<file path="src/rtl/pc_sequencer_if.sv">
// Signal bundle between pc_sequencer and its pc register, instruction memory and decode stage.
// The master modport is the sequencer side; the slave modport is the surrounding pipeline.
interface pc_sequencer_if #(
    parameter int W = 32
);
    logic [W-1:0] pc_cur;
    logic [W-1:0] pc_next;
    logic         pc_we;
    logic         imem_req;
    logic [W-1:0] imem_addr;
    logic         imem_ack;
    logic [31:0]  imem_rdata;
    logic         instr_valid;
    logic [31:0]  instr;
    logic [W-1:0] instr_pc;
    logic         instr_ready;
    logic         stall;
    logic         redirect_valid;
    logic [W-1:0] redirect_target;
    logic         halt;
    logic         resume;
    logic         halted;

    modport master (
        input  pc_cur, imem_ack, imem_rdata, instr_ready, stall,
               redirect_valid, redirect_target, halt, resume,
        output pc_next, pc_we, imem_req, imem_addr, instr_valid, instr, instr_pc, halted
    );

    modport slave (
        output pc_cur, imem_ack, imem_rdata, instr_ready, stall,
               redirect_valid, redirect_target, halt, resume,
        input  pc_next, pc_we, imem_req, imem_addr, instr_valid, instr, instr_pc, halted
    );
endinterface

</file>
<file path="src/rtl/pc_sequencer.sv">
// Fetch sequencer: picks the next PC, runs the imem req/ack handshake, presents words to decode.
// Latency: ack -> instr_valid one cycle later; pc_next/pc_we/imem_req are combinational from state and inputs.
// Backpressure: ISSUE holds the word while !instr_ready or stall; optional misalign trap under PC_MISALIGN_TRAP_EN.
module pc_sequencer #(
    parameter int           W            = 32,
    parameter int           STEP         = 4,
    parameter logic [W-1:0] RESET_VECTOR = '0,
    parameter logic [W-1:0] TRAP_VECTOR  = W'(32'h100)
) (
    input  logic           clk,
    input  logic           rst,
`ifdef PC_MISALIGN_TRAP_EN
    output logic           misalign_err,
`endif
    pc_sequencer_if.master bus
);

    typedef enum logic [1:0] {BOOT, FETCH, ISSUE, HALT} state_t;

`ifdef PC_MISALIGN_TRAP_EN
    localparam bit TRAP_EN = 1'b1;
`else
    localparam bit TRAP_EN = 1'b0;
`endif
    localparam logic [W-1:0] STEP_W     = W'(STEP);
    localparam logic [W-1:0] ALIGN_MASK = W'(STEP - 1);

    state_t       state_q, state_d;
    logic         instr_valid_q, instr_valid_d;
    logic [31:0]  instr_q, instr_d;
    logic [W-1:0] instr_pc_q, instr_pc_d;
    logic         pend_vld_q, pend_vld_d;
    logic [W-1:0] pend_tgt_q, pend_tgt_d;

    logic         apply_vld;
    logic [W-1:0] apply_tgt;
    logic         seq_we;
    logic [W-1:0] seq_next;
    logic         imem_req_c;
    logic         trap_hit;
    logic         pc_we_c;
    logic [W-1:0] pc_next_c;

    always_comb begin
        state_d       = state_q;
        instr_valid_d = instr_valid_q;
        instr_d       = instr_q;
        instr_pc_d    = instr_pc_q;
        pend_vld_d    = pend_vld_q;
        pend_tgt_d    = pend_tgt_q;
        apply_vld     = 1'b0;
        apply_tgt     = '0;
        seq_we        = 1'b0;
        seq_next      = '0;
        imem_req_c    = 1'b0;

        case (state_q)
            BOOT: begin
                seq_we   = 1'b1;
                seq_next = RESET_VECTOR;
                state_d  = FETCH;
            end
            FETCH: begin
                imem_req_c = 1'b1;
                if (bus.imem_ack) begin
                    // A redirect seen at any point during this fetch makes the returned word stale.
                    if (bus.redirect_valid || pend_vld_q) begin
                        apply_vld  = 1'b1;
                        apply_tgt  = bus.redirect_valid ? bus.redirect_target : pend_tgt_q;
                        pend_vld_d = 1'b0;
                    end else begin
                        instr_valid_d = 1'b1;
                        instr_d       = bus.imem_rdata;
                        instr_pc_d    = bus.pc_cur;
                        seq_we        = 1'b1;
                        seq_next      = bus.pc_cur + STEP_W;
                        state_d       = ISSUE;
                    end
                end else if (bus.redirect_valid) begin
                    pend_vld_d = 1'b1;
                    pend_tgt_d = bus.redirect_target;
                end
            end
            ISSUE: begin
                if (bus.redirect_valid) begin
                    apply_vld     = 1'b1;
                    apply_tgt     = bus.redirect_target;
                    instr_valid_d = 1'b0;
                    state_d       = FETCH;
                end else if (bus.instr_ready && !bus.stall) begin
                    instr_valid_d = 1'b0;
                    state_d       = bus.halt ? HALT : FETCH;
                end
            end
            HALT: begin
                if (bus.redirect_valid) begin
                    apply_vld = 1'b1;
                    apply_tgt = bus.redirect_target;
                end
                if (bus.resume) begin
                    state_d = FETCH;
                end
            end
            default: state_d = BOOT;
        endcase
    end

    assign trap_hit  = TRAP_EN && apply_vld && ((apply_tgt & ALIGN_MASK) != '0);
    assign pc_we_c   = apply_vld | seq_we;
    assign pc_next_c = apply_vld ? (trap_hit ? TRAP_VECTOR : apply_tgt) : seq_next;

    always_ff @(posedge clk or negedge rst) begin
        if (!rst) begin
            state_q       <= BOOT;
            instr_valid_q <= 1'b0;
            instr_q       <= '0;
            instr_pc_q    <= '0;
            pend_vld_q    <= 1'b0;
            pend_tgt_q    <= '0;
        end else begin
            state_q       <= state_d;
            instr_valid_q <= instr_valid_d;
            instr_q       <= instr_d;
            instr_pc_q    <= instr_pc_d;
            pend_vld_q    <= pend_vld_d;
            pend_tgt_q    <= pend_tgt_d;
        end
    end

    // Combinational outputs are forced low while reset is asserted.
    assign bus.pc_we       = rst & pc_we_c;
    assign bus.pc_next     = rst ? pc_next_c : '0;
    assign bus.imem_req    = rst & imem_req_c;
    assign bus.imem_addr   = rst ? bus.pc_cur : '0;
    assign bus.halted      = rst & (state_q == HALT);
    assign bus.instr_valid = instr_valid_q;
    assign bus.instr       = instr_q;
    assign bus.instr_pc    = instr_pc_q;

`ifdef PC_MISALIGN_TRAP_EN
    assign misalign_err = rst & trap_hit;
`endif

endmodule

</file>
<file path="src/flat_wrapper.sv">
// flat-port wrapper written by rule: the top's interface ports become plain ports
module pc_sequencer_flat 
#(
    parameter int           W            = 32,
    parameter int           STEP         = 4,
    parameter logic [W-1:0] RESET_VECTOR = '0,
    parameter logic [W-1:0] TRAP_VECTOR  = W'(32'h100)
)
  (clk, rst, bus_pc_cur, bus_imem_ack, bus_imem_rdata, bus_instr_ready, bus_stall, bus_redirect_valid, bus_redirect_target, bus_halt, bus_resume, bus_pc_next, bus_pc_we, bus_imem_req, bus_imem_addr, bus_instr_valid, bus_instr, bus_instr_pc, bus_halted);
  pc_sequencer_if #(.W(W)) bus_i ();
  input  logic clk;
  input  logic rst;
  input wire logic [$bits(bus_i.pc_cur)-1:0] bus_pc_cur;
  input wire logic [$bits(bus_i.imem_ack)-1:0] bus_imem_ack;
  input wire logic [$bits(bus_i.imem_rdata)-1:0] bus_imem_rdata;
  input wire logic [$bits(bus_i.instr_ready)-1:0] bus_instr_ready;
  input wire logic [$bits(bus_i.stall)-1:0] bus_stall;
  input wire logic [$bits(bus_i.redirect_valid)-1:0] bus_redirect_valid;
  input wire logic [$bits(bus_i.redirect_target)-1:0] bus_redirect_target;
  input wire logic [$bits(bus_i.halt)-1:0] bus_halt;
  input wire logic [$bits(bus_i.resume)-1:0] bus_resume;
  output wire logic [$bits(bus_i.pc_next)-1:0] bus_pc_next;
  output wire logic [$bits(bus_i.pc_we)-1:0] bus_pc_we;
  output wire logic [$bits(bus_i.imem_req)-1:0] bus_imem_req;
  output wire logic [$bits(bus_i.imem_addr)-1:0] bus_imem_addr;
  output wire logic [$bits(bus_i.instr_valid)-1:0] bus_instr_valid;
  output wire logic [$bits(bus_i.instr)-1:0] bus_instr;
  output wire logic [$bits(bus_i.instr_pc)-1:0] bus_instr_pc;
  output wire logic [$bits(bus_i.halted)-1:0] bus_halted;
  assign bus_i.pc_cur = bus_pc_cur;
  assign bus_i.imem_ack = bus_imem_ack;
  assign bus_i.imem_rdata = bus_imem_rdata;
  assign bus_i.instr_ready = bus_instr_ready;
  assign bus_i.stall = bus_stall;
  assign bus_i.redirect_valid = bus_redirect_valid;
  assign bus_i.redirect_target = bus_redirect_target;
  assign bus_i.halt = bus_halt;
  assign bus_i.resume = bus_resume;
  assign bus_pc_next = bus_i.pc_next;
  assign bus_pc_we = bus_i.pc_we;
  assign bus_imem_req = bus_i.imem_req;
  assign bus_imem_addr = bus_i.imem_addr;
  assign bus_instr_valid = bus_i.instr_valid;
  assign bus_instr = bus_i.instr;
  assign bus_instr_pc = bus_i.instr_pc;
  assign bus_halted = bus_i.halted;
  pc_sequencer #(.W(W), .STEP(STEP), .RESET_VECTOR(RESET_VECTOR), .TRAP_VECTOR(TRAP_VECTOR)) u_core (.clk(clk), .rst(rst), .bus(bus_i));
endmodule
</file>
<file path="config.mk">
export PLATFORM = asap7
export DESIGN_NAME = pc_sequencer_flat
export DESIGN_NICKNAME = d
export VERILOG_FILES = /design/src/rtl/pc_sequencer_if.sv /design/src/rtl/pc_sequencer.sv /design/src/flat_wrapper.sv
export SDC_FILE = /design/constraint.sdc
export NUM_CORES = 1
export LEC_CHECK = 0
export BUFFER_PORTS_ARGS = -buffer_cell BUFx2_ASAP7_75t_R
export CAP_MARGIN = 20
export CORE_UTILIZATION = 40
export CORNER = TC
export CTS_BUF_LIST = BUFx8_ASAP7_75t_R
export CTS_CLUSTER_DIAMETER = 50
export DETAILED_ROUTE_END_ITERATION = 8
export PLACE_DENSITY = 0.66
export SLEW_MARGIN = 30
export SYNTH_ARGS = -nofsm -noshare
export SYNTH_HDL_FRONTEND = slang
export SYNTH_SLANG_ARGS = --single-unit
</file>
<file path="constraint.sdc">
# times in ps, capacitances in fF
create_clock -name clk -period 380 [get_ports clk]
set_input_delay 19 -clock clk [delete_from_list [all_inputs] [get_ports clk]]
set_output_delay 19 -clock clk [all_outputs]
set_load 1 [all_outputs]
</file>
---- After elaboration in Yosys (flattened, before gate mapping) ----
Cells that the tools add are included.
W data, S select, Z words.
storage, ports and cells
  input port bits ......................... 104
  bits in registers ....................... 100
operators by class
  reduce and logical (&&, ||, !) cells .... 12
  mux-type cells .......................... 34
  equal/unequal tests ..................... 8
  bitwise operators ....................... 6
  $add $sub $neg .......................... 1
operator list
  cell                     count
  $mux W32                 10
  $pmux W32 S2             1
  $add A32 B3 Y32 const B  1
  $mux W1                  13
  $mux W2                  6
  $pmux W2 S4              1
  $reduce_and A4 Y1        2
  $ne A2 B2 Y1 const B     3
  $pmux W1 S2              3
  $reduce_and A3 Y1        2
  $eq A2 B2 Y1 const B     2
  $reduce_bool A2 Y1       2
  $and A1 B1 Y1            3
  $ne A3 B2 Y1 const B     1
  $eq A2 B1 Y1 const B     1
  $logic_not A2 Y1         1
  $ne A2 B1 Y1 const B     1
  $not A1 Y1               2
  $reduce_and A2 Y1        1
  $reduce_or A2 Y1         1
  $logic_and A1 B1 Y1      1
  $logic_not A1 Y1         1
  $logic_or A1 B1 Y1       1
  $or A1 B1 Y1             1

---- Longest topological paths before layout ----
Gate-level depths: netlist of the first run.
  depth after elaboration ................. 6
  mapped depth ............................ 8
  gate-level depth less buffers ........... 5

---- Worst setup path after synthesis of the first run ----
OpenSTA, ideal clock, no wires.
  path kind ............................... reg-to-output
  start ................................... reg u_core.state_q[0]
  end ..................................... out bus_pc_next[16]
  arrival time ............................ 261.2 ps
  stages on the path, launching flop included .. 7
  buffers on the path ..................... 1
  setup slack ............................. 99.8 ps
  data required time ...................... 361.0 ps
  cells stage by stage .................... DFFASRHQNx1 -> INVx1 -> AND3x1 -> AND3x2 -> BUFx2 -> AO22x1 -> AO22x2
on the way
  cells in the longest elaborated chain, start to end .. 5
  elaborated cells between the ends (all ways) .. 9
ends and longest elaborated chain
  item                                         line                 text
  start, declared                              pc_sequencer.sv:28   state_t state_q, state_d;
  start signal, assigned                       pc_sequencer.sv:121  state_q <= state_d;
  $eq A2 B2 Y1                                 pc_sequencer.sv:57   case (state_q)
  $reduce_or A2 Y1 (no source line)            --
  $pmux W32 S2 or $pmux W1 S2 (tied branches)  pc_sequencer.sv:57
  $mux W32 *                                   pc_sequencer.sv:110  assign pc_next_c = apply_vld ? (trap_hit ? TRAP_VECTOR : apply_tgt) : seq_next;
  $mux W32 *                                   pc_sequencer.sv:132  assign bus.pc_next = rst ? pc_next_c : '0;
  end, declared                                flat_wrapper.sv:22   output wire logic [$bits(bus_i.pc_next)-1:0] bus_pc_next;
Mark *: on every way between the ends. The rest lies on a longest branch, timed or not.

---- Final worst setup path of the first run ----
  start ................................... reg u_core.state_q[0]
  end ..................................... out bus_pc_next[31]
The elaborated chain is that of the path after synthesis.

==> flow_summary.yaml, run 1 <==
yosys:
  ys_types: 34
  netlist.area_leader.share_pct: 42.6
  netlist_top_cells_area: "DFFASRHQNx1 43%, AND2x2 12%, AO21x1 9.8%"
  synth_area_per_cell_um2: 0.131
  ys_seq_area_share_pct: 42.6
  yosys_warnings: 1
  synth_top_cell_by_area: "DFFASRHQNx1"
  synthCells: 677
  synth-seq-cells: 100
  netlist_area_um2: 88.9
routing:
  vias: 7752
  wl_um: 2450
  routedWlPerCell_um: 2.03
  dr.pass1.iters: 3
  m2_length_um: 958
  vias_per_cell: 6.42
  route.m3.wl_um: 1070
  wl_m4_um: 293
  drtAntennaViolNets: 0
  drt_iter0_markers: 146
  drc: 0
grt:
  grt_start_max_net_pins: 62
  gr-total-overflow: 0
  grt_pass1_wl_um: 3700
  grt_use_total_pct: 10.2
  grt_pass1_vias: 7068
floorplan:
  rows: 54
  start_util_pct: 41.1
  io_pins: 236
  core-area_um2: 217
  dieArea_um2: 286
  die_w_um: 16.9
  die_y_um: 16.9
setup_path:
  endpoint_kind: "primary output"
  crit_type: "register to primary output"
  r2r_start: "u_core.state_q[1]"
  cp_max_fo: 28
  crit_required_ps: 361
  cp.arrival_ps: 343
  cp-start-kind: "register"
  reg2reg_to: "u_core.pend_tgt_q[16]"
  r2r_setup_slack_ps: 97
  worst_r2r_path_depth: 7
clock_network:
  clock_latency_ps: 57
  clock-root-buffer: "BUFx8"
  cts_buffers: 9
  clockBufferDepth: 2
  clkTransAtPathRegs_ps: 21
  cts_tree: "built"
  h-tree-depth: 3
  clock_sinks: 100
finish:
  final_core_util_pct: 56.4
  area_growth_pct: 37.4
  fin_cells: 1207
  nFillCells: 1202
  nets: 1198
  regArea_um2: 37.9
  n_antenna_cell: 0
  drive_gt1_share_pct: 50.6
  multiInputGateArea_um2: 42.4
placed_design:
  io_buffers: 235
  dp_hpwl_um: 1800
  dp.cells: 1088
  place_congestion: 0.555
timing:
  worstMarginPinSlew_ps: 145
  min_period_over_period_pct: 95.3
  rsz0062_at_grt: "no"
  drv_slew: 0
  hold_violations: 0
  fin_crit_ps: 362
  slew_headroom_pct: 54.7
  setup_tns_ps: 0
  fin_skew_ps: 3.99
  setup_viol: 0
  fmax_ghz: 2.76
hold_path:
  whs_path_depth: 3
  hold_path_class: "input pin to register"
  hp-start: "bus_redirect_target[21]"
  hold_end: "u_core.pend_tgt_q[21]"
power:
  leakagePower_nw: 91.8
  power_mw: 1.47
  max-vdd-ir-drop_uv: 4360
  pwr_density_cell_nw_per_um2: 12100
flow_run:
  cap_violations: 0
run_status:
  status: "completed"
[per-stage QoR]
stage	cell area, um2	hold WS [ps]	worst slack [ps]
4_1_cts	122	1.50	3.70
2_1_floorplan	93.3	-2.16	99.8
6_report	122	2.59	18.0
3_5_place_dp	111	44.7	49.2
5_1_grt	122	0.481	4.37
3_3_place_gp	111	44.6	52.3
[synthesized netlist by cell type (all sizes together)]
cell       instances
OR5                1
XOR2              15
NOR2              42
OA211              3
AO222             11
TIEHI              1
AND2             118
AND3              24
XNOR2              3
NAND3              1
AND5               9
INV              113
DFFASRHQN        100
AND4              19
OA21              23
AO22              22
AO32               5
AO21             100
OR3                3
AO221              4
AOI21             10
BUF               45
NAND2              5
[worst max-delay path by stage]
stage                 startpoint              end  cells past startpoint
2_1_floorplan  u_core.state_q[0]  bus_pc_next[16]                      6
3_3_place_gp   u_core.state_q[0]  bus_pc_next[31]                      6
3_5_place_dp   u_core.state_q[0]  bus_pc_next[31]                      6
4_1_cts        u_core.state_q[0]  bus_pc_next[31]                      6
5_1_grt        u_core.state_q[0]  bus_pc_next[31]                      6
6_report       u_core.state_q[0]  bus_pc_next[31]                      6
[sequential cells by signal (all words and copies together), names as in the netlist]
signal                  count
u_core.bus.instr_valid      1
u_core.state_q              2
u_core.pend_vld_q           1
u_core.bus.instr           32
u_core.bus.instr_pc        32
u_core.pend_tgt_q          32
[where the power goes]
group / total, mW / switching, mW / internal, mW
combinational: 0.674 / 0.320 / 0.355
sequential: 0.575 / 0.0661 / 0.509
clock: 0.223 / 0.122 / 0.101
total: 1.47 / 0.508 / 0.965
[routing by layer]
metal	vias up	GRT usage [%]	part of all wire [%]
M7	-	0	0
M4	145	3.86	12
M2	4087	24.9	39
M1	2958	-	-
M6	0	0	0
M3	562	18.4	44
M5	0	3.47	5.3
[timing repair]
| action | CTS | global route |
|---|---|---|
| endpoints found under the setup margin | 30 | 14 |
| hold endpoints to repair | 96 | 1 |
| gates resized for setup | 3 | 0 |
| setup buffers | 0 | 2 |
| hold buffers | 99 | 1 |
| cloned | 1 | 0 |
[cell usage in the layout, fill, tap and decap left out, drive strengths merged]
| master | synthesis | final |
|---|---|---|
| BUF | 45 | 361 |
| AND2 | 118 | 118 |
| INV | 113 | 116 |
| AO21 | 100 | 100 |
| DFFASRHQN | 100 | 100 |
| TIEHI | 1 | 100 |
| NOR2 | 42 | 42 |
| OA21 | 23 | 24 |
| AND3 | 24 | 24 |
| AO22 | 22 | 22 |
| AND4 | 19 | 19 |
| XOR2 | 15 | 15 |
| AO222 | 11 | 11 |
| AOI21 | 10 | 10 |
| AND5 | 9 | 9 |
| NAND2 | 5 | 5 |
| AO32 | 5 | 5 |
| AO221 | 4 | 4 |
| XNOR2 | 3 | 3 |
| OA211 | 3 | 3 |
| OR3 | 3 | 3 |
| CKINVDC | 0 | 3 |
| OR5 | 1 | 1 |
| NAND3 | 1 | 1 |
[logic make-up after synthesis]
logic type | Yosys count | share of synthesized area (%)
AO/OA/AOI/OAI | 178 | 21.0
XOR/XNOR | 18 | 3.28
buffers and inverters | 158 | 10.1
flip-flops | 100 | 42.6
other | 1 | 0.0492
AND/OR/NAND/NOR | 222 | 23.0
[critical path, cell delays in order, from the launching register on]
cell	delay, ps
DFFASRHQNx1	66
INVx1	28
AND3x2	47
AND3x4	48
AO22x1	35
AO221x1	31
BUFx2	22
[area by class of cell]
cell class / count / share of cell area, %
Sequential cell: 100 / 31.0
Multi-Input combinational cell: 419 / 34.7
Clock inverter: 6 / 1.07
Inverter: 113 / 4.07
Timing Repair Buffer: 351 / 21.5
Tap cell: 108 / 2.58
Clock buffer: 10 / 1.43
Tie cell: 100 / 3.58
Power figures use the tool's default switching activity.
==> run 2, diff against run 1 <==
--- a/config.mk
+++ b/config.mk
@@ -6,12 +6,12 @@
 export NUM_CORES = 1
 export LEC_CHECK = 0
 export BUFFER_PORTS_ARGS = -buffer_cell BUFx2_ASAP7_75t_R
-export CAP_MARGIN = 20
 export CORE_UTILIZATION = 40
 export CORNER = TC
 export CTS_BUF_LIST = BUFx8_ASAP7_75t_R
 export CTS_CLUSTER_DIAMETER = 50
 export DETAILED_ROUTE_END_ITERATION = 8
+export GPL_TIMING_DRIVEN = 0
 export PLACE_DENSITY = 0.66
 export SLEW_MARGIN = 30
 export SYNTH_ARGS = -nofsm -noshare
==> flow_summary.yaml, run 2 (synthesis gave the netlist of run 1 again) <==
grt:
  grt_pass1_vias: 7206
  grt_start_max_net_pins: 39
  grt_use_total_pct: 10.6
  gr-total-overflow: 0
  grt_pass1_wl_um: 3820
power:
  clkPwrFrac_pct: 15.0
  max-vdd-ir-drop_uv: 3490
  pwr_density_cell_nw_per_um2: 12000
  combPwrFrac_pct: 46.5
  power_mw: 1.49
  seq_power_share_pct: 38.4
  p_int_uw: 971
  p_sw_share_pct: 34.8
  p_sw_uw: 518
  leakagePower_nw: 95.6
placed_design:
  dp_worst_setup_slack_ps: 51.8
  dp.cells: 1118
  io_buffers: 232
  dp_hpwl_um: 1940
  place_area_um2: 114
  place_congestion: 0.555
routing:
  routedWlPerCell_um: 2.06
  wl_um: 2540
  vias_per_cell: 6.37
  wl_m4_um: 264
  drt_iter0_markers: 144
  route.m3.wl_um: 1150
  vias: 7879
  dr.pass1.iters: 4
  drc: 0
  drtAntennaViolNets: 0
  m2_length_um: 989
setup_path:
  endpoint_kind: "primary output"
  cpMaxStageDelayCell: "DFFASRHQNx1"
  cpLargestDelayFamily: "simple AND/OR/NAND/NOR gates"
  r2r_setup_slack_ps: 101
  cp-start-kind: "register"
  cp.arrival_ps: 351
  reg2reg_to: "u_core.pend_tgt_q[17]"
  crit_type: "register to primary output"
  cp_max_fo: 10
  worst_r2r_path_depth: 7
  crit_chain: "INVx1, AND3x2, AND3x2, BUFx2, AO222x2, AND2x2, BUFx2"
  r2r_start: "u_core.state_q[1]"
  critPathMaxStageDelay_ps: 66
  crit_required_ps: 361
  worst-path-buf-inv: 3
timing:
  drv_slew: 0
  fin_crit_ps: 370
  fmax_ghz: 2.70
  setup_viol: 0
  slew_headroom_pct: 46.8
  setup_slack_ps: 10.0
  fin_skew_ps: 4.54
  min_period_over_period_pct: 97.4
  worstMarginPinSlew_ps: 170
  hold_violations: 0
  rsz0062_at_grt: "no"
finish:
  final_core_util_pct: 57.5
  nets: 1227
  layout_commonest_cell: "BUFx2"
  final_cell_mix: "351 x BUFx2, 117 x AND2x2, 111 x INVx1"
  fin_area_um2: 124
  drive_gt1_share_pct: 51.8
  fin_cells: 1236
  area_growth_pct: 40.0
  n_antenna_cell: 0
run_status:
  status: "completed"
floorplan:
  dieArea_um2: 286
  core-area_um2: 217
  rows: 54
  die_w_um: 16.9
  die_y_um: 16.9
  io_pins: 236
  start_util_pct: 41.1
clock_network:
  clock_latency_ps: 57
  cts_buffers: 9
  clockBufferDepth: 2
  cts_tree: "built"
  clock_sinks: 100
  h-tree-depth: 3
  clock-root-buffer: "BUFx8"
  clkTransAtPathRegs_ps: 21
flow_run:
  cap_violations: 0
hold_path:
  whs_path_depth: 3
  hold_end: "u_core.bus.instr_pc[0]"
  hold_path_class: "input pin to register"
  hp-start: "bus_pc_cur[0]"
-- run 2: worst max path at each step --
stage,startpoint,end,slack [ps],depth (start not counted)
5_1_grt,u_core.state_q[0],bus_pc_next[17],0.9,7
2_1_floorplan,u_core.state_q[0],bus_pc_next[16],100,6
4_1_cts,u_core.state_q[0],bus_pc_next[1],7,7
3_3_place_gp,rst,bus_pc_next[1],-72,6
3_5_place_dp,u_core.state_q[0],bus_pc_next[18],52,7
6_report,u_core.state_q[0],bus_pc_next[10],10,7
-- run 2: layout make-up --
cell class | instances | area [um2]
Buffer | 45 | 4.01
Fill cell | 1242 | 92.0
Timing Repair Buffer | 336 | 25.0
Sequential cell | 100 | 37.9
Multi-Input combinational cell | 418 | 42.0
Tap cell | 108 | 3.15
Tie cell | 100 | 4.37
Clock buffer | 9 | 1.57
Inverter | 113 | 4.97
Clock inverter | 7 | 1.41
-- run 2: per-layer routing --
metal  global-route usage (%)  part of all wire, %  vias up
M7                          0                    0        -
M6                          0                    0        0
M5                       3.87                  5.7        0
M4                       3.01                   10      151
M3                       19.9                   45      544
M2                       25.6                   39     4170
M1                          -                    -     3014
-- run 2: metrics by stage --
| step | setup TNS, ps | hold WS [ps] |
|---|---|---|
| floorplan | 0 | -2.16 |
| global placement | -3740 | 45.1 |
| detailed placement | 0 | 40.0 |
| CTS | 0 | 0.144 |
| global route | 0 | 0.309 |
| finish | 0 | 2.73 |
-- run 2: power groups by stage --
stage	Clock, mW	Sequential [mW]	Combinational (mW)
floorplan	0	0.577	0.449
global placement	0	0.582	0.667
detailed placement	0	0.583	0.673
CTS	0.227	0.573	0.696
global route	0.235	0.580	0.731
finish	0.224	0.573	0.693
-- run 2: what timing repair did --
| item | CTS | global route |
|---|---|---|
| endpoints found under the hold margin | 102 | 0 |
| setup buffers | 1 | 0 |
| endpoints found under the setup margin | 22 | 20 |
| gates resized for setup | 0 | 2 |
| hold buffers | 101 | 0 |
-- run 2: worst register-to-register path, stage delays in order, from the launching register on --
cell and delay [ps]:
DFFASRHQNx1 56, BUFx3 28, INVx2 11, BUFx3 26, OR3x1 39, NOR2x2 34, BUFx3 42, AO21x1 26
